## src/rtl/reg_write_arbiter_pkg.sv

```systemverilog
// Shared types and defaults for the two-port register-file write arbiter.
package reg_write_arbiter_pkg;

  localparam int DATA_W_DEF = 8;
  localparam int ADDR_W_DEF = 3;

  typedef enum logic {
    REQ_A = 1'b0,
    REQ_B = 1'b1
  } req_id_t;

  typedef struct packed {
    logic [ADDR_W_DEF-1:0] addr;
    logic [DATA_W_DEF-1:0] data;
  } wr_req_t;

  function automatic req_id_t other_req(input req_id_t id);
    return (id == REQ_A) ? REQ_B : REQ_A;
  endfunction

endpackage

```

## src/rtl/reg_write_arbiter_rr_pick2.sv

```systemverilog
// Two-way round-robin pick: bit 0 of eligible is requester A, bit 1 is requester B.
module rr_pick2
  import reg_write_arbiter_pkg::*;
(
  input  logic [1:0] eligible,
  input  req_id_t    last,
  output logic       valid,
  output req_id_t    winner
);

  always_comb begin
    valid  = |eligible;
    winner = REQ_A;
    case (eligible)
      2'b01:   winner = REQ_A;
      2'b10:   winner = REQ_B;
      2'b11:   winner = other_req(last);
      default: winner = REQ_A;
    endcase
  end

endmodule

```

## src/rtl/reg_write_arbiter.sv

```systemverilog
// Arbitrates ALU writeback (A) and memory load (B) onto a single register-file write port.
// Define REG_WRITE_ARBITER_HAZARD_EN to build the read-after-pending-write hazard compare.
module reg_write_arbiter
  import reg_write_arbiter_pkg::*;
#(
  parameter int DATA_W = DATA_W_DEF,
  parameter int ADDR_W = ADDR_W_DEF
) (
  input  logic              clk,
  input  logic              reset,
  input  logic              a_req,
  input  logic [ADDR_W-1:0] a_addr,
  input  logic [DATA_W-1:0] a_data,
  output logic              a_gnt,
  input  logic              b_req,
  input  logic [ADDR_W-1:0] b_addr,
  input  logic [DATA_W-1:0] b_data,
  output logic              b_gnt,
  output logic              rf_write,
  output logic [ADDR_W-1:0] rf_inaddress,
  output logic [DATA_W-1:0] rf_in,
  input  logic [ADDR_W-1:0] rd1_addr,
  input  logic [ADDR_W-1:0] rd2_addr,
  output logic              hazard,
  output logic [7:0]        wr_count
);

  req_id_t    last;
  logic [1:0] eligible;
  logic       pick_valid;
  req_id_t    winner;

  // A requester seeing its grant pulse this cycle has already been served.
  assign eligible = {b_req & ~b_gnt, a_req & ~a_gnt};

  rr_pick2 u_pick (
    .eligible (eligible),
    .last     (last),
    .valid    (pick_valid),
    .winner   (winner)
  );

  always_ff @(posedge clk) begin
    if (reset) begin
      a_gnt        <= 1'b0;
      b_gnt        <= 1'b0;
      rf_write     <= 1'b0;
      rf_inaddress <= '0;
      rf_in        <= '0;
      wr_count     <= 8'd0;
      last         <= REQ_B;
    end else begin
      a_gnt    <= pick_valid && (winner == REQ_A);
      b_gnt    <= pick_valid && (winner == REQ_B);
      rf_write <= pick_valid;
      if (pick_valid) begin
        rf_inaddress <= (winner == REQ_A) ? a_addr : b_addr;
        rf_in        <= (winner == REQ_A) ? a_data : b_data;
        wr_count     <= wr_count + 8'd1;
        last         <= winner;
      end
    end
  end

`ifdef REG_WRITE_ARBITER_HAZARD_EN
  function automatic logic addr_hit(
    input logic [ADDR_W-1:0] rd,
    input logic              a_pend,
    input logic [ADDR_W-1:0] a_a,
    input logic              b_pend,
    input logic [ADDR_W-1:0] b_a,
    input logic              w_pend,
    input logic [ADDR_W-1:0] w_a
  );
    return (a_pend && (rd == a_a)) || (b_pend && (rd == b_a)) || (w_pend && (rd == w_a));
  endfunction

  // Outstanding means still waiting for a grant, or granted but not yet written.
  always_comb begin
    hazard = addr_hit(rd1_addr, a_req & ~a_gnt, a_addr, b_req & ~b_gnt, b_addr,
                      rf_write, rf_inaddress)
          || addr_hit(rd2_addr, a_req & ~a_gnt, a_addr, b_req & ~b_gnt, b_addr,
                      rf_write, rf_inaddress);
  end
`else
  logic unused_rd;
  assign unused_rd = ^{rd1_addr, rd2_addr};
  assign hazard    = 1'b0;
`endif

endmodule

```

## config.mk

```make
export PLATFORM = asap7
export DESIGN_NAME = reg_write_arbiter
export DESIGN_NICKNAME = d
export VERILOG_FILES = /design/src/rtl/reg_write_arbiter_pkg.sv /design/src/rtl/reg_write_arbiter_rr_pick2.sv /design/src/rtl/reg_write_arbiter.sv
export SDC_FILE = /design/constraint.sdc
export NUM_CORES = 1
export LEC_CHECK = 0
export ABC_AREA = 1
export BUFFER_PORTS_ARGS = -buffer_cell BUFx3_ASAP7_75t_R
export CAP_MARGIN = 25
export CORE_UTILIZATION = 51
export CORNER = TC
export CTS_BUF_LIST = BUFx4_ASAP7_75t_R BUFx8_ASAP7_75t_R
export DETAILED_ROUTE_END_ITERATION = 12
export MAX_ROUTING_LAYER = M5
export PLACE_DENSITY = 0.83
export SETUP_SLACK_MARGIN = 30.0
export SLEW_MARGIN = 20
export SYNTH_ARGS = -nofsm -noshare
export SYNTH_HDL_FRONTEND = slang
export SYNTH_SLANG_ARGS = --single-unit
```

## constraint.sdc

```tcl
# times in ps, capacitances in fF
create_clock -name clk -period 265 [get_ports clk]
set_input_delay 26.5 -clock clk [delete_from_list [all_inputs] [get_ports clk]]
set_output_delay 26.5 -clock clk [all_outputs]
set_load 3 [all_outputs]
```

## asap7_excerpts/config.mk

```make
# Excerpt of asap7/config.mk
# The design's config.mk overrides what is set with ?=.
export DONT_USE_CELLS          = *x1p*_ASAP7* *xp*_ASAP7*
export DONT_USE_CELLS          += SDF* ICG*
export IO_PLACER_H             ?= M4
export IO_PLACER_V             ?= M5
export PLACE_DENSITY ?= 0.60
export MIN_ROUTING_LAYER       ?= M2
export MIN_CLK_ROUTING_LAYER   ?= M4
export MAX_ROUTING_LAYER       ?= M7
```

## asap7_excerpts/tech.lef

```lef
# Excerpt of asap7/lef/asap7_tech_1x_201209.lef
LAYER M1
  TYPE ROUTING ;
  DIRECTION VERTICAL ;
  PITCH 0.036 ;
  WIDTH 0.018 ;
END M1
LAYER M2
  TYPE ROUTING ;
  DIRECTION HORIZONTAL ;
  WIDTH 0.018 ;
  PITCH 0.045 0.036 ;
END M2
LAYER M3
  TYPE ROUTING ;
  DIRECTION VERTICAL ;
  PITCH 0.036 ;
  WIDTH 0.018 ;
END M3
LAYER M4
  TYPE ROUTING ;
  DIRECTION HORIZONTAL ;
  PITCH 0.048 ;
  WIDTH 0.024 ;
END M4
LAYER M5
  TYPE ROUTING ;
  DIRECTION VERTICAL ;
  PITCH 0.048 ;
  WIDTH 0.024 ;
END M5
LAYER M6
  TYPE ROUTING ;
  DIRECTION HORIZONTAL ;
  PITCH 0.064 ;
  WIDTH 0.032 ;
END M6
LAYER M7
  TYPE ROUTING ;
  DIRECTION VERTICAL ;
  PITCH 0.064 ;
  WIDTH 0.032 ;
  TYPE ROUTING ;
  DIRECTION VERTICAL ;
END M7
# Excerpt of asap7/lef/asap7sc7p5t_28_R_1x_220121a.lef
SITE asap7sc7p5t
  CLASS CORE ;
  SIZE 0.054 BY 0.270 ;
END asap7sc7p5t
```

## asap7_excerpts/setRC.tcl

```tcl
# Excerpt of asap7/setRC.tcl
# Resistance in kohm and capacitance in fF, per um of wire. Final timing uses extracted values instead.
set_layer_rc -layer M2 -resistance 4.62311E-02 -capacitance 1.84542E-01
set_layer_rc -layer M3 -resistance 3.63251E-02 -capacitance 1.53955E-01
set_layer_rc -layer M4 -resistance 2.03083E-02 -capacitance 1.89434E-01
set_layer_rc -layer M5 -resistance 1.93005E-02 -capacitance 1.71593E-01
set_layer_rc -layer M6 -resistance 1.18619E-02 -capacitance 1.76146E-01
set_layer_rc -layer M7 -resistance 1.25311E-02 -capacitance 1.47030E-01
set_wire_rc -signal -resistance 3.23151E-02 -capacitance 1.73323E-01
set_wire_rc -clock -resistance 5.13971E-02 -capacitance 1.44549E-01
```

## asap7_excerpts/cells.lib

```liberty
/* Parts of the Liberty data used for synthesis and timing (excerpt, values as in the source).
   Cells: for some kinds of gate, the type with the most total area after synthesis of the first
   run. It also covers part of the worst setup path after synthesis of the first run. Some of that
   path's arcs have their delay table, in full. Of an arc's conditions, only those that set its
   delay on the path are kept. All files have the units and conditions of the first. Other cells,
   attributes and tables are omitted. */
/* asap7/lib/NLDM/asap7sc7p5t_INVBUF_RVT_TT_nldm_220122.lib.gz */
library (asap7sc7p5t_INVBUF_RVT_TT_nldm_211120) {
  delay_model : table_lookup;
  capacitive_load_unit (1,ff);
  leakage_power_unit : "1pW";
  time_unit : "1ps";
  voltage_unit : "1V";
  input_threshold_pct_fall : 50;
  input_threshold_pct_rise : 50;
  nom_temperature : 25;
  nom_voltage : 0.7;
  output_threshold_pct_fall : 50;
  output_threshold_pct_rise : 50;
  slew_lower_threshold_pct_fall : 10;
  slew_lower_threshold_pct_rise : 10;
  slew_upper_threshold_pct_fall : 90;
  slew_upper_threshold_pct_rise : 90;
  operating_conditions (PVT_0P7V_25C) {
    process : 1;
    temperature : 25;
    voltage : 0.7;
  }
  cell (INVx1_ASAP7_75t_R) {
    area : 0.04374;
    leakage_power () {
      value : 51.1588;
    }
    pin (Y) {
      direction : output;
      function : "!A";
    }
    pin (A) {
      direction : input;
      capacitance : 0.619928;
      rise_capacitance : 0.619928;
      fall_capacitance : 0.619647;
    }
  }
}
/* asap7/lib/NLDM/asap7sc7p5t_OA_RVT_TT_nldm_211120.lib.gz */
library (asap7sc7p5t_OA_RVT_TT_nldm_211120) {
  lu_table_template (delay_template_7x7_x1) {
    variable_1 : input_net_transition;
    variable_2 : total_output_net_capacitance;
  }
  cell (OAI21x1_ASAP7_75t_R) {
    area : 0.11664;
    leakage_power () {
      value : 140.085;
    }
    pin (Y) {
      direction : output;
      function : "(!A1 * !A2) + (!B)";
      timing () {
        related_pin : "B";
        timing_sense : negative_unate;
        timing_type : combinational;
        when : "(!A1 * A2)";
        cell_rise (delay_template_7x7_x1) {
          index_1 ("5, 10, 20, 40, 80, 160, 320");
          index_2 ("0.72, 1.44, 2.88, 5.76, 11.52, 23.04, 46.08");
          values ( \
            "5.88369, 7.38164, 10.3578, 16.1743, 27.6714, 50.6539, 96.2304", \
            "7.60253, 9.22537, 12.1412, 17.976, 29.5605, 52.441, 97.9558", \
            "10.0604, 12.2765, 15.8883, 21.7398, 33.3176, 56.1454, 101.611", \
            "13.3827, 16.5399, 21.5145, 29.0774, 40.9278, 63.4128, 109.339", \
            "17.9001, 22.2885, 29.1687, 39.7426, 55.1024, 79.0053, 123.973", \
            "23.9921, 30.0369, 39.4875, 54.3169, 75.889, 107.361, 154.853", \
            "32.6278, 40.5544, 53.4187, 73.6242, 103.975, 147.918, 211.22" \
          );
        }
      }
    }
    pin (A1) {
      direction : input;
      capacitance : 1.1124;
      rise_capacitance : 1.1124;
      fall_capacitance : 1.09705;
    }
    pin (A2) {
      direction : input;
      capacitance : 0.952497;
      rise_capacitance : 0.952497;
      fall_capacitance : 0.952422;
    }
    pin (B) {
      direction : input;
      capacitance : 1.25069;
      rise_capacitance : 1.24855;
      fall_capacitance : 1.25069;
    }
  }
}
/* asap7/lib/NLDM/asap7sc7p5t_SEQ_RVT_TT_nldm_220123.lib */
library (asap7sc7p5t_SEQ_RVT_TT_nldm_220123) {
  cell (DFFHQNx1_ASAP7_75t_R) {
    area : 0.2916;
    leakage_power () {
      value : 229.737;
    }
    pin (QN) {
      direction : output;
      function : "IQN";
    }
    pin (CLK) {
      direction : input;
      capacitance : 0.474736;
      rise_capacitance : 0.474467;
      fall_capacitance : 0.474736;
    }
    pin (D) {
      direction : input;
      capacitance : 0.558822;
      rise_capacitance : 0.558822;
      fall_capacitance : 0.555706;
    }
    ff (IQN,IQNN) {
      clocked_on : "CLK";
      next_state : "!D";
    }
  }
}
/* asap7/lib/NLDM/asap7sc7p5t_SIMPLE_RVT_TT_nldm_211120.lib.gz */
library (asap7sc7p5t_SIMPLE_RVT_TT_nldm_211120) {
  lu_table_template (delay_template_7x7_x1) {
    variable_1 : input_net_transition;
    variable_2 : total_output_net_capacitance;
  }
  cell (NAND2x1_ASAP7_75t_R) {
    area : 0.08748;
    leakage_power () {
      value : 91.2355;
    }
    pin (Y) {
      direction : output;
      function : "(!A) + (!B)";
    }
    pin (A) {
      direction : input;
      capacitance : 0.990183;
      rise_capacitance : 0.990183;
      fall_capacitance : 0.953971;
    }
    pin (B) {
      direction : input;
      capacitance : 0.990331;
      rise_capacitance : 0.988843;
      fall_capacitance : 0.990331;
    }
  }
  cell (NAND2x2_ASAP7_75t_R) {
    area : 0.1458;
    pin (Y) {
      direction : output;
      function : "(!A) + (!B)";
      timing () {
        related_pin : "A";
        timing_sense : negative_unate;
        timing_type : combinational;
        cell_fall (delay_template_7x7_x1) {
          index_1 ("5, 10, 20, 40, 80, 160, 320");
          index_2 ("1.44, 2.88, 5.76, 11.52, 23.04, 46.08, 92.16");
          values ( \
            "7.44226, 9.55739, 13.724, 22.0059, 38.5354, 71.5759, 137.668", \
            "8.75903, 10.8969, 15.0795, 23.3684, 39.9211, 72.9752, 139.046", \
            "10.524, 13.0343, 17.5274, 25.8367, 42.3793, 75.4706, 141.546", \
            "13.0704, 16.1821, 21.4643, 30.6183, 47.2899, 80.4041, 146.417", \
            "16.0607, 20.2998, 27.0578, 38.0637, 56.6664, 90.0525, 155.718", \
            "18.7953, 24.8894, 34.2498, 48.8534, 71.4222, 108.513, 175.372", \
            "19.6311, 28.3298, 41.7867, 62.012, 92.0841, 137.895, 212.646" \
          );
        }
      }
    }
    pin (A) {
      direction : input;
      capacitance : 1.92205;
      rise_capacitance : 1.92205;
      fall_capacitance : 1.84754;
    }
    pin (B) {
      direction : input;
      capacitance : 2.03952;
      rise_capacitance : 2.03814;
      fall_capacitance : 2.03952;
    }
  }
  cell (OR3x1_ASAP7_75t_R) {
    area : 0.08748;
    pin (Y) {
      direction : output;
      function : "(A) + (B) + (C)";
      timing () {
        related_pin : "A";
        timing_sense : positive_unate;
        timing_type : combinational;
        cell_fall (delay_template_7x7_x1) {
          index_1 ("5, 10, 20, 40, 80, 160, 320");
          index_2 ("0.72, 1.44, 2.88, 5.76, 11.52, 23.04, 46.08");
          values ( \
            "25.7458, 29.3404, 35.2803, 45.5561, 64.7056, 102.143, 176.808", \
            "26.7856, 30.3813, 36.3023, 46.604, 65.7187, 103.179, 177.828", \
            "29.6559, 33.2429, 39.1567, 49.4658, 68.614, 106.062, 180.722", \
            "35.1281, 38.7962, 44.7739, 55.0552, 74.2353, 111.694, 186.353", \
            "43.2963, 47.0516, 53.1983, 63.8639, 83.2008, 120.714, 195.362", \
            "55.0486, 59.0514, 65.3853, 75.8466, 95.5756, 133.269, 208.129", \
            "72.1277, 76.5694, 83.3569, 94.335, 113.851, 151.605, 226.904" \
          );
        }
      }
    }
    pin (A) {
      direction : input;
      capacitance : 0.591509;
      rise_capacitance : 0.591509;
      fall_capacitance : 0.589412;
    }
    pin (B) {
      direction : input;
      capacitance : 0.553062;
      rise_capacitance : 0.541743;
      fall_capacitance : 0.553062;
    }
    pin (C) {
      direction : input;
      capacitance : 0.553348;
      rise_capacitance : 0.540973;
      fall_capacitance : 0.553348;
    }
  }
}
```

Cells and area after synthesis of the first run, for the excerpt's cell types
- cells by type (cell ; count ; total area (µm²)):
    DFFHQNx1 ; 23 ; 6.707
    OAI21x1 ; 16 ; 1.866
    INVx1 ; 31 ; 1.356
    NAND2x1 ; 12 ; 1.050
    OR3x1 ; 8 ; 0.700
    NAND2x2 ; 2 ; 0.292
    types not in the excerpt (15) ; 54 ; 5.380
    all cells ; 146 ; 17.350

Cell delays on the worst setup path before layout of the first run
OpenSTA, ideal clock, no wires.
- path kind: register to register
- launch clock arrival: 0.0 ps
- arcs (cell ; timing arc ; edges ; input transition (ps) ; load (fF) ; cell delay (ps) ; output arrival (ps)):
    DFFHQNx1 ; CLK->QN ; rise->fall ; 0.0 ; 2.04 ; 52.4 ; 52.4
    NAND2x1 ; A->Y ; fall->rise ; 29.1 ; 3.52 ; 30.6 ; 83.0
    NAND2x2 ; A->Y ; rise->fall ; 40.3 ; 7.73 ; 24.6 ; 107.6
    BUFx3 ; A->Y ; fall->fall ; 32.0 ; 8.62 ; 35.1 ; 142.7
    OR3x1 ; A->Y ; fall->fall ; 24.1 ; 1.25 ; 33.4 ; 176.2
    OAI21x1 ; B->Y ; fall->rise ; 15.7 ; 0.56 ; 8.6 ; 184.7
- data arrival time: 184.7 ps
- required time: 244.3 ps
- slack: 59.6 ps

==> results of run 1 <==
worst min-delay path by stage:
stage                    from     endpoint  slack (ps)  cells after the start
finish              a_data[3]     rf_in[3]           8                      3
global route        a_data[3]     rf_in[3]           6                      3
CTS                     reset  wr_count[7]           7                      3
detailed placement      reset     rf_in[0]          51                      2
global placement    b_data[0]     rf_in[0]          50                      3
floorplan           b_data[0]     rf_in[0]          34                      2
through the flow:
step,setup WS (ps),hold WS [ps],total power [mW]
final,41.9,8.48,0.246
after global routing,32.8,6.26,0.253
after CTS,42.1,7.21,0.247
after detailed placement,40.3,50.7,0.189
after global placement,42.8,50.5,0.189
after floorplan,59.6,33.8,0.167
layer usage:
| metal | wire length (um) | vias to the layer above | part of all wire, % | GRT usage [%] |
|---|---|---|---|---|
| M7 | 0 | - | 0 | - |
| M6 | 0 | 0 | 0 | - |
| M5 | 19 | 0 | 5.6 | 2.74 |
| M4 | 31 | 25 | 9.1 | 3.33 |
| M3 | 169 | 74 | 50 | 15.6 |
| M2 | 122 | 698 | 36 | 13.6 |
| M1 | - | 573 | - | - |
critical path, delay by kind of cell, from the launching register on:
family | cells | cell delay, ps
AOI/OAI and AO/OA | 1 | 21
DFF | 1 | 63
buffers and inverters | 1 | 39
and+or+nand+nor | 3 | 87
sequential cells by signal (all words and copies together), names as in the netlist:
register,flops
last,1
rf_write,1
a_gnt,1
wr_count,8
rf_in,8
b_gnt,1
rf_inaddress,3
cell families after synthesis:
kind of cell,synth area share [%]
AND/OR/NAND/NOR,26.1
buffers and inverters,11.5
AO/OA/AOI/OAI,23.4
flip-flops,38.7
other,0.252
placed cells by master, fill, tap and decap left out, types with 6 or more instances in the layout:
cell and instances:
AND3x1 8, AOI21x1 6, BUFx2 12, BUFx3 48, DFFHQNx1 23, INVx1 31, NAND2x1 12, NOR2x1 11
OAI21x1 16, OR3x1 8
where the power goes:
group / total [mW] / internal [mW] / switching, mW
clock network: 0.0577 / 0.0273 / 0.0304
logic: 0.0695 / 0.0332 / 0.0363
registers: 0.119 / 0.112 / 0.00654
final cells by class:
cell class,instances,share of cell area [%]
clock buffers,4,1.72
inverters,33,6.22
multi-input cells,83,36.3
flip-flops and latches,23,28.3
well taps,42,5.17
tie cells,1,0.185
repair buffers,61,22.0
what timing repair did:
action,in CTS,in global routing
endpoints found under the hold margin,8,0
setup buffers,0,0
hold buffers,12,0
setup endpoints to repair,0,0
==> results.sh, run 1 <==
export IMPL_status="finished clean"
export IMPL_drt_total_wl_um=341
export IMPL_drive_above_1_share_pct=38.0
export IMPL_fin_nets=238
export IMPL_syn_area_per_cell_um2=0.119
export IMPL_fp_coreArea_um2=32.8
export IMPL_path_cells="NAND2x1 -> NAND2x2 -> BUFx3 -> AND3x1 -> OA21x2"
export IMPL_crit_slowest_cell="DFFHQNx1"
export IMPL_syn_nets=178
export IMPL_power_density_nw_per_um2=10400
export IMPL_netlist_area_um2=17.4
export IMPL_r2r_end="rf_in[7]"
export IMPL_die_height_um=7.83
export IMPL_hp_class="in -> reg"
export IMPL_start_kind="register"
export IMPL_seq_area_um2=6.71
export IMPL_yosysMostFrequentCell="INVx1"
export IMPL_hold_viol_final=0
export IMPL_multiInputGateArea_um2=8.60
export IMPL_design_area_um2=23.7
export IMPL_grt_overflow=0
export IMPL_drc=0
export IMPL_numCtsBuffers=3
export IMPL_finClkSkew_ps=2.48
export IMPL_synth_largest_area_cell="DFFHQNx1"
export IMPL_yosys_top_cells_area="DFFHQNx1 (39%), OAI21x1 (11%), INVx1 (7.8%)"
export IMPL_grt_use_total_pct=9.46
export IMPL_drt_pre_antenna_iters=2
export IMPL_rsz0062_at_grt="no"
export IMPL_r2r_cells=5
export IMPL_fillCellCount=171
export IMPL_cts_resized=0
export IMPL_cts_max_level=1
export IMPL_r2r_start="b_gnt"
export IMPL_ir_drop_v=0.00709
export IMPL_globalplace_congestion=0.577
export IMPL_critPathMaxStageDelay_ps=63
export IMPL_dp_cells=231
export IMPL_worstSetupStartpoint="b_gnt"
export IMPL_insertedDiodeCount=0
export IMPL_ant_nets=0
export IMPL_synth_async_reset_ratio_pct=0
export IMPL_cts_buffer_depth=2
export IMPL_wl_per_cell_um=1.38
export IMPL_die_w_um=7.83
export IMPL_fin_crit_ps=223
export IMPL_dpl_cell_area_um2=22.4
export IMPL_grt_pass1_vias=1422
export IMPL_io_pins=55
export IMPL_drv_cap=0
export IMPL_clkLatencyLatePin_ps=53
export IMPL_num_rows=21
export IMPL_synthTopCellsByCount="INVx1 (31), DFFHQNx1 (23), OAI21x1 (16)"
export IMPL_required_ps=307
export IMPL_worstSetupEndpoint="rf_in[7]"
export IMPL_root_buffer="BUFx4"
export IMPL_grt_max_degree=14
export IMPL_synth_ff_type="DFFHQNx1"
export IMPL_vias=1370
export IMPL_clk_pin_slew_ps=24
export IMPL_clock_sinks=23
export IMPL_dp_hpwl_um=271
export IMPL_slew_violations=0
export IMPL_dieArea_um2=61.3
export IMPL_crit_fanout=10
export IMPL_path_class="reg -> reg"
export IMPL_tightest_slew_ps=101
export IMPL_cts_tree="built"
export IMPL_reg2reg_slack_ps=42
export IMPL_fmax_mhz=4480
export IMPL_fin_crit_sh_pct=84.2
export IMPL_drt_iter0_drc=8
export IMPL_grt_pass1_wl_um=572
export IMPL_synth_top_area_share_pct=38.7
export IMPL_yosysUniqueCellTypes=21
export IMPL_leakage_nw=20.6
export IMPL_vias_per_cell=5.55
export IMPL_cp_arrival_ps=265
export IMPL_yosys_register_bits=23
export IMPL_synthCells=146
export IMPL_yosys_warnings=1
export IMPL_area_growth_pct=36.5
export IMPL_io_buffers=47
export IMPL_ys_seq_area_share_pct=38.7
export IMPL_fin_util_pct=72.3
export IMPL_setup_viol=0
export IMPL_end_kind="register"
export IMPL_slew_headroom_pct=68.5
export IMPL_initial_core_util_pct=53.0
export IMPL_final_cells=247
export IMPL_tns_ps=0
No activity file was read; power rests on OpenSTA's default activity.
==> run 2, diff against run 1 <==
--- a/config.mk
+++ b/config.mk
@@ -8,12 +8,12 @@
 export ABC_AREA = 1
 export BUFFER_PORTS_ARGS = -buffer_cell BUFx3_ASAP7_75t_R
 export CAP_MARGIN = 25
-export CORE_UTILIZATION = 51
+export CORE_UTILIZATION = 46
 export CORNER = TC
 export CTS_BUF_LIST = BUFx4_ASAP7_75t_R BUFx8_ASAP7_75t_R
 export DETAILED_ROUTE_END_ITERATION = 12
 export MAX_ROUTING_LAYER = M5
-export PLACE_DENSITY = 0.83
+export PLACE_DENSITY = 0.79
 export SETUP_SLACK_MARGIN = 30.0
 export SLEW_MARGIN = 20
 export SYNTH_ARGS = -nofsm -noshare
==> constraint.sdc (replaced) <==
# times in ps, capacitances in fF
create_clock -name clk -period 200 [get_ports clk]
set_input_delay 20 -clock clk [delete_from_list [all_inputs] [get_ports clk]]
set_output_delay 20 -clock clk [all_outputs]
set_load 3 [all_outputs]
==> results.sh, run 2 (same netlist as run 1, synthesis figures left out) <==
export IMPL_io_buffers=47
export IMPL_fin_crit_ps=199
export IMPL_cts_max_level=1
export IMPL_fp_coreArea_um2=36.2
export IMPL_numCtsBuffers=3
export IMPL_dieArea_um2=66.3
export IMPL_hp_class="in -> reg"
export IMPL_layout_commonest_cell="BUFx3"
export IMPL_num_rows=22
export IMPL_hold_viol_final=0
export IMPL_path_class="reg -> reg"
export IMPL_grt_use_m3_pct=15.9
export IMPL_fin_nets=270
export IMPL_end_kind="register"
export IMPL_required_ps=244
export IMPL_initial_core_util_pct=47.9
export IMPL_cts_buffer_depth=2
export IMPL_io_pins=55
export IMPL_drc=0
export IMPL_fillCellCount=181
export IMPL_grt_max_degree=14
export IMPL_top_regs="rf_in x8, wr_count x8, rf_inaddress x3"
export IMPL_timing_critical_path_mode_cell="OAI21x1"
export IMPL_leakage_nw=27.6
export IMPL_cts_tree="built"
export IMPL_cp_buffers_inverters=2
export IMPL_clk_pin_slew_ps=26
export IMPL_vias_per_cell=5.32
export IMPL_ant_nets=0
export IMPL_fmax_mhz=5020
export IMPL_dp_hpwl_um=273
export IMPL_grt_use_total_pct=9.63
export IMPL_insertedDiodeCount=0
export IMPL_grt_use_m2_pct=14.9
export IMPL_drive_above_1_share_pct=50.6
export IMPL_wl_m3_um=203
export IMPL_drv_cap=0
export IMPL_layout_common_cells="BUFx3 (65), INVx1 (24), DFFHQNx1 (23), OAI21x1 (16), BUFx2 (16)"
export IMPL_grt_pass1_wl_um=638
export IMPL_tightest_slew_ps=108
export IMPL_grtUsagem4_pct=2.29
export IMPL_power_density_nw_per_um2=12600
export IMPL_slew_headroom_pct=66.2
export IMPL_drt_pre_antenna_iters=2
export IMPL_fin_crit_sh_pct=99.6
export IMPL_grt_pass1_vias=1534
export IMPL_globalplace_congestion=0.575
export IMPL_critical_path_top_delay_family="flip-flops"
export IMPL_wl_per_cell_um=1.39
export IMPL_drt_total_wl_um=391
export IMPL_rsz0062_at_grt="yes"
export IMPL_m4_length_um=31
export IMPL_slew_violations=0
export IMPL_fin_total_pwr_uw=345
export IMPL_cp_arrival_ps=244
export IMPL_crit_slowest_cell="DFFHQNx1"
export IMPL_drt_iter0_drc=11
export IMPL_clkLatencyLatePin_ps=53
export IMPL_setup_viol=0
export IMPL_wl_m2_um=139
export IMPL_critPathMaxStageDelay_ps=65
export IMPL_root_buffer="BUFx4"
export IMPL_die_w_um=8.14
export IMPL_clock_sinks=23
export IMPL_grt_overflow=0
export IMPL_vias=1496
export IMPL_start_kind="register"
export IMPL_die_height_um=8.14
export IMPL_finClkSkew_ps=2.60
export IMPL_path_cells="NAND2x2 -> OAI21x1 -> BUFx6f -> INVx6 -> OAI21x1 -> OAI21x1"
export IMPL_top_usage_layer="M3"
export IMPL_status="finished clean"
export IMPL_ir_drop_v=0.00496
export IMPL_area_growth_pct=58.0
export IMPL_crit_fanout=7
export IMPL_fin_util_pct=75.6
run 2: layer usage:
layer	vias to the layer above	share of wire (%)
M1	637	-
M2	760	36
M3	76	52
M4	23	7.9
M5	0	4.3
M6	0	0
M7	-	0
run 2: worst min-delay path, delay by kind of cell:
family | cells | cell delay (ps)
and+or+nand+nor | 1 | 11
buffers and inverters | 2 | 31
AOI/OAI and AO/OA | 1 | 9
run 2: power by group:
part / switching, mW / total [mW] / internal [mW] / leakage [nW]
Clock: 0.0433 / 0.0720 / 0.0287 / 0.409
Combinational: 0.0562 / 0.117 / 0.0607 / 22.0
Sequential: 0.00701 / 0.156 / 0.149 / 5.16
Total: 0.107 / 0.345 / 0.238 / 27.6
run 2: repair_timing:
action / CTS / global route
hold buffers: 16 / 0
setup endpoints to repair: 31 / 34
pin swaps: 6 / 3
setup buffers: 12 / 5
cloned: 1 / 0
endpoints found under the hold margin: 9 / 0
resized for setup: 21 / 4
run 2: worst paths after layout:
| check | end | cells past startpoint | slack [ps] | start |
|---|---|---|---|---|
| max reg2reg | rf_in[6] | 6 | 0.8 | a_gnt |
| min | rf_in[4] | 4 | 0.02 | b_data[4] |
| max | rf_in[6] | 6 | 0.8 | a_gnt |
| min reg2reg | rf_in[5] | 2 | 64 | rf_in[5] |
run 2: area by class of cell:
| class | instances | area [um^2] | share of cell area, % |
|---|---|---|---|
| sequential | 23 | 6.71 | 24.5 |
| multi-input combinational | 83 | 8.78 | 32.0 |
| timing repair buffer | 93 | 8.60 | 31.4 |
| tap | 44 | 1.28 | 4.68 |
| inverter | 33 | 1.63 | 5.96 |
| tie | 1 | 0.0437 | 0.160 |
| clock buffer | 3 | 0.306 | 1.12 |
| clock inverter | 1 | 0.0583 | 0.213 |
run 2: stage by stage:
step,hold WS (ps),std cells,worst slack [ps],setup TNS (ps),cell area [um^2]
5_1_grt,0.405,281,-7.37,-88.4,27.4
2_1_floorplan,27.3,146,-1.80,-14.1,17.4
6_report,0.0203,281,0.833,0,27.4
4_1_cts,0.975,276,1.51,0,26.8
3_3_place_gp,43.8,243,-5.32,-36.6,23.4
3_5_place_dp,44.0,243,-9.68,-72.6,23.4
==> run 3, diff against run 2 <==
--- a/config.mk
+++ b/config.mk
@@ -8,7 +8,9 @@
 export ABC_AREA = 1
 export BUFFER_PORTS_ARGS = -buffer_cell BUFx3_ASAP7_75t_R
 export CAP_MARGIN = 25
-export CORE_UTILIZATION = 46
+export CELL_PAD_IN_SITES_DETAIL_PLACEMENT = 2
+export CELL_PAD_IN_SITES_GLOBAL_PLACEMENT = 2
+export CORE_UTILIZATION = 27
 export CORNER = TC
 export CTS_BUF_LIST = BUFx4_ASAP7_75t_R BUFx8_ASAP7_75t_R
 export DETAILED_ROUTE_END_ITERATION = 12
==> results.sh, run 3 (same netlist as run 1, synthesis figures left out) <==
export IMPL_clkLatencyLatePin_ps=53
export IMPL_area_growth_pct=65.7
export IMPL_multiInputGateArea_um2=9.21
export IMPL_layout_common_cells="BUFx3 (69), INVx1 (24), DFFHQNx1 (23), OAI21x1 (16)"
export IMPL_whs_path_depth=4
export IMPL_fp_coreArea_um2=62.2
export IMPL_r2r_start="b_gnt"
export IMPL_seq_power_share_pct=43.5
export IMPL_tightest_slew_ps=106
export IMPL_numCtsBuffers=3
export IMPL_globalplace_congestion=0.568
export IMPL_fmax_mhz=4950
export IMPL_setup_viol=11
export IMPL_clkPwrFrac_pct=21.7
export IMPL_fillCellCount=447
export IMPL_io_pins=55
export IMPL_cts_buffer_depth=2
export IMPL_reg2reg_slack_ps=-2
export IMPL_die_height_um=10.0
export IMPL_violations="setup timing"
export IMPL_dpl_cell_area_um2=23.9
export IMPL_crit_slowest_cell="DFFHQNx1"
export IMPL_path_class="reg -> reg"
export IMPL_path_cells="AND2x2 -> OAI21x1 -> BUFx6f -> AND3x1 -> OA21x2"
export IMPL_grt_pass1_wl_um=754
export IMPL_start_kind="register"
export IMPL_min_to="rf_in[0]"
export IMPL_r2r_cells=5
export IMPL_swShare_pct=30.1
export IMPL_layout_setup_ws_ps=-2.02
export IMPL_status="finished, violations left"
export IMPL_hp_start="b_data[0]"
export IMPL_critPathMaxStageDelay_ps=67
export IMPL_root_buffer="BUFx4"
export IMPL_die_w_um=10.0
export IMPL_grt_use_total_pct=7.64
export IMPL_fin_crit_sh_pct=101
export IMPL_drt_iter0_drc=12
export IMPL_vias=1540
export IMPL_seq_area_um2=6.71
export IMPL_layout_commonest_cell="BUFx3"
export IMPL_insertedDiodeCount=0
export IMPL_crit_fanout=12
export IMPL_r2r_end="rf_in[3]"
export IMPL_dieArea_um2=100
export IMPL_ant_nets=0
export IMPL_switchingPower_uw=108
export IMPL_fin_crit_ps=202
export IMPL_p_int_uw=250
export IMPL_hold_viol_final=0
export IMPL_clock_sinks=23
export IMPL_power_density_nw_per_um2=12500
export IMPL_grt_pass1_vias=1663
export IMPL_drive_above_1_share_pct=53.1
export IMPL_design_area_um2=28.8
export IMPL_top_regs="rf_in x8, wr_count x8, rf_inaddress x3"
export IMPL_rsz0062_at_grt="yes"
export IMPL_grt_max_degree=13
export IMPL_end_kind="register"
export IMPL_combPwrFrac_pct=34.8
export IMPL_slew_violations=0
export IMPL_slew_headroom_pct=66.8
export IMPL_drt_pre_antenna_iters=2
export IMPL_fin_nets=274
export IMPL_drt_total_wl_um=462
export IMPL_finClkSkew_ps=2.97
export IMPL_cp_arrival_ps=244
export IMPL_clk_pin_slew_ps=26
export IMPL_leakage_nw=28.7
export IMPL_grt_overflow=0
export IMPL_initial_core_util_pct=27.9
export IMPL_dp_hpwl_um=319
export IMPL_fin_util_pct=46.3
export IMPL_required_ps=242
export IMPL_drc=0
export IMPL_ir_drop_v=0.00299
export IMPL_wl_per_cell_um=1.55
export IMPL_hp_class="in -> reg"
export IMPL_vias_per_cell=5.15
export IMPL_num_rows=29
export IMPL_drv_cap=0
export IMPL_cts_max_level=1
export IMPL_io_buffers=47
export IMPL_cts_tree="built"
-- run 3: cell count changes in the layout (fill, tap and decap cells not counted), moves of 2 or more --
| cell | change |
|---|---|
| NAND2x1 | -3 |
| NAND2x2 | +3 |
| BUFx6f | +2 |
| BUFx3 | +4 |
| BUFx2 | -2 |
-- run 3: layout make-up --
type | count | share of cell area [%]
Tap cell | 58 | 5.88
Sequential cell | 23 | 23.3
Inverter | 33 | 5.53
Clock buffer | 4 | 1.42
Multi-Input combinational cell | 83 | 32.0
Tie cell | 1 | 0.152
Timing Repair Buffer | 97 | 31.6
-- run 3: worst max-delay path by stage --
stage | endpoint | slack (ps) | from
4_1_cts | rf_in[2] | -0.1 | b_gnt
6_report | rf_in[3] | -2 | b_gnt
3_5_place_dp | wr_count[1] | -5 | a_gnt
5_1_grt | rf_in[3] | -10 | a_gnt
3_3_place_gp | wr_count[1] | -2 | a_gnt
2_1_floorplan | rf_in[7] | -2 | a_gnt
-- run 3: metal layers --
metal	wire (um)	share of wire (%)	global-route usage [%]	up-vias
M6	0	0	-	0
M3	228	49	12.8	78
M4	44	9.5	3.27	27
M2	171	37	11.0	792
M7	0	0	-	-
M1	-	-	-	643
M5	17	3.7	1.36	0
-- run 3: repair_timing --
action | CTS | global route
gates resized for setup | 21 | 6
pin swaps | 14 | 3
setup buffers | 16 | 7
hold buffers | 14 | 0
endpoints found under the setup margin | 31 | 38
endpoints found under the hold margin | 8 | 0
-- run 3: power groups by stage --
stage	logic [mW]	registers [mW]	clock network [mW]
after global routing	0.131	0.157	0.0827
after floorplan	0.0599	0.161	0
after CTS	0.116	0.156	0.0799
final	0.125	0.156	0.0778
after global placement	0.0980	0.162	0
after detailed placement	0.0988	0.162	0
-- run 3: worst max-delay path, delay by kind of cell (launching register included) --
family,cells,cell delay [ps]
flip-flops,1,67
AO/OA/AOI/OAI,2,33
AND/OR/NAND/NOR,2,60
buffers and inverters,1,28
-- run 3: per-stage QoR --
stage	setup slack (ps)	total power [mW]	TNS [ps]	std cells	hold WS, ps
finish	-2.02	0.359	-12.6	299	0.233
global route	-10.2	0.370	-106	299	0.398
CTS	-0.111	0.352	-0.111	292	0.567
detailed placement	-4.98	0.260	-38.0	258	44.5
global placement	-2.33	0.260	-10.9	258	44.1
floorplan	-1.80	0.221	-14.1	146	27.3
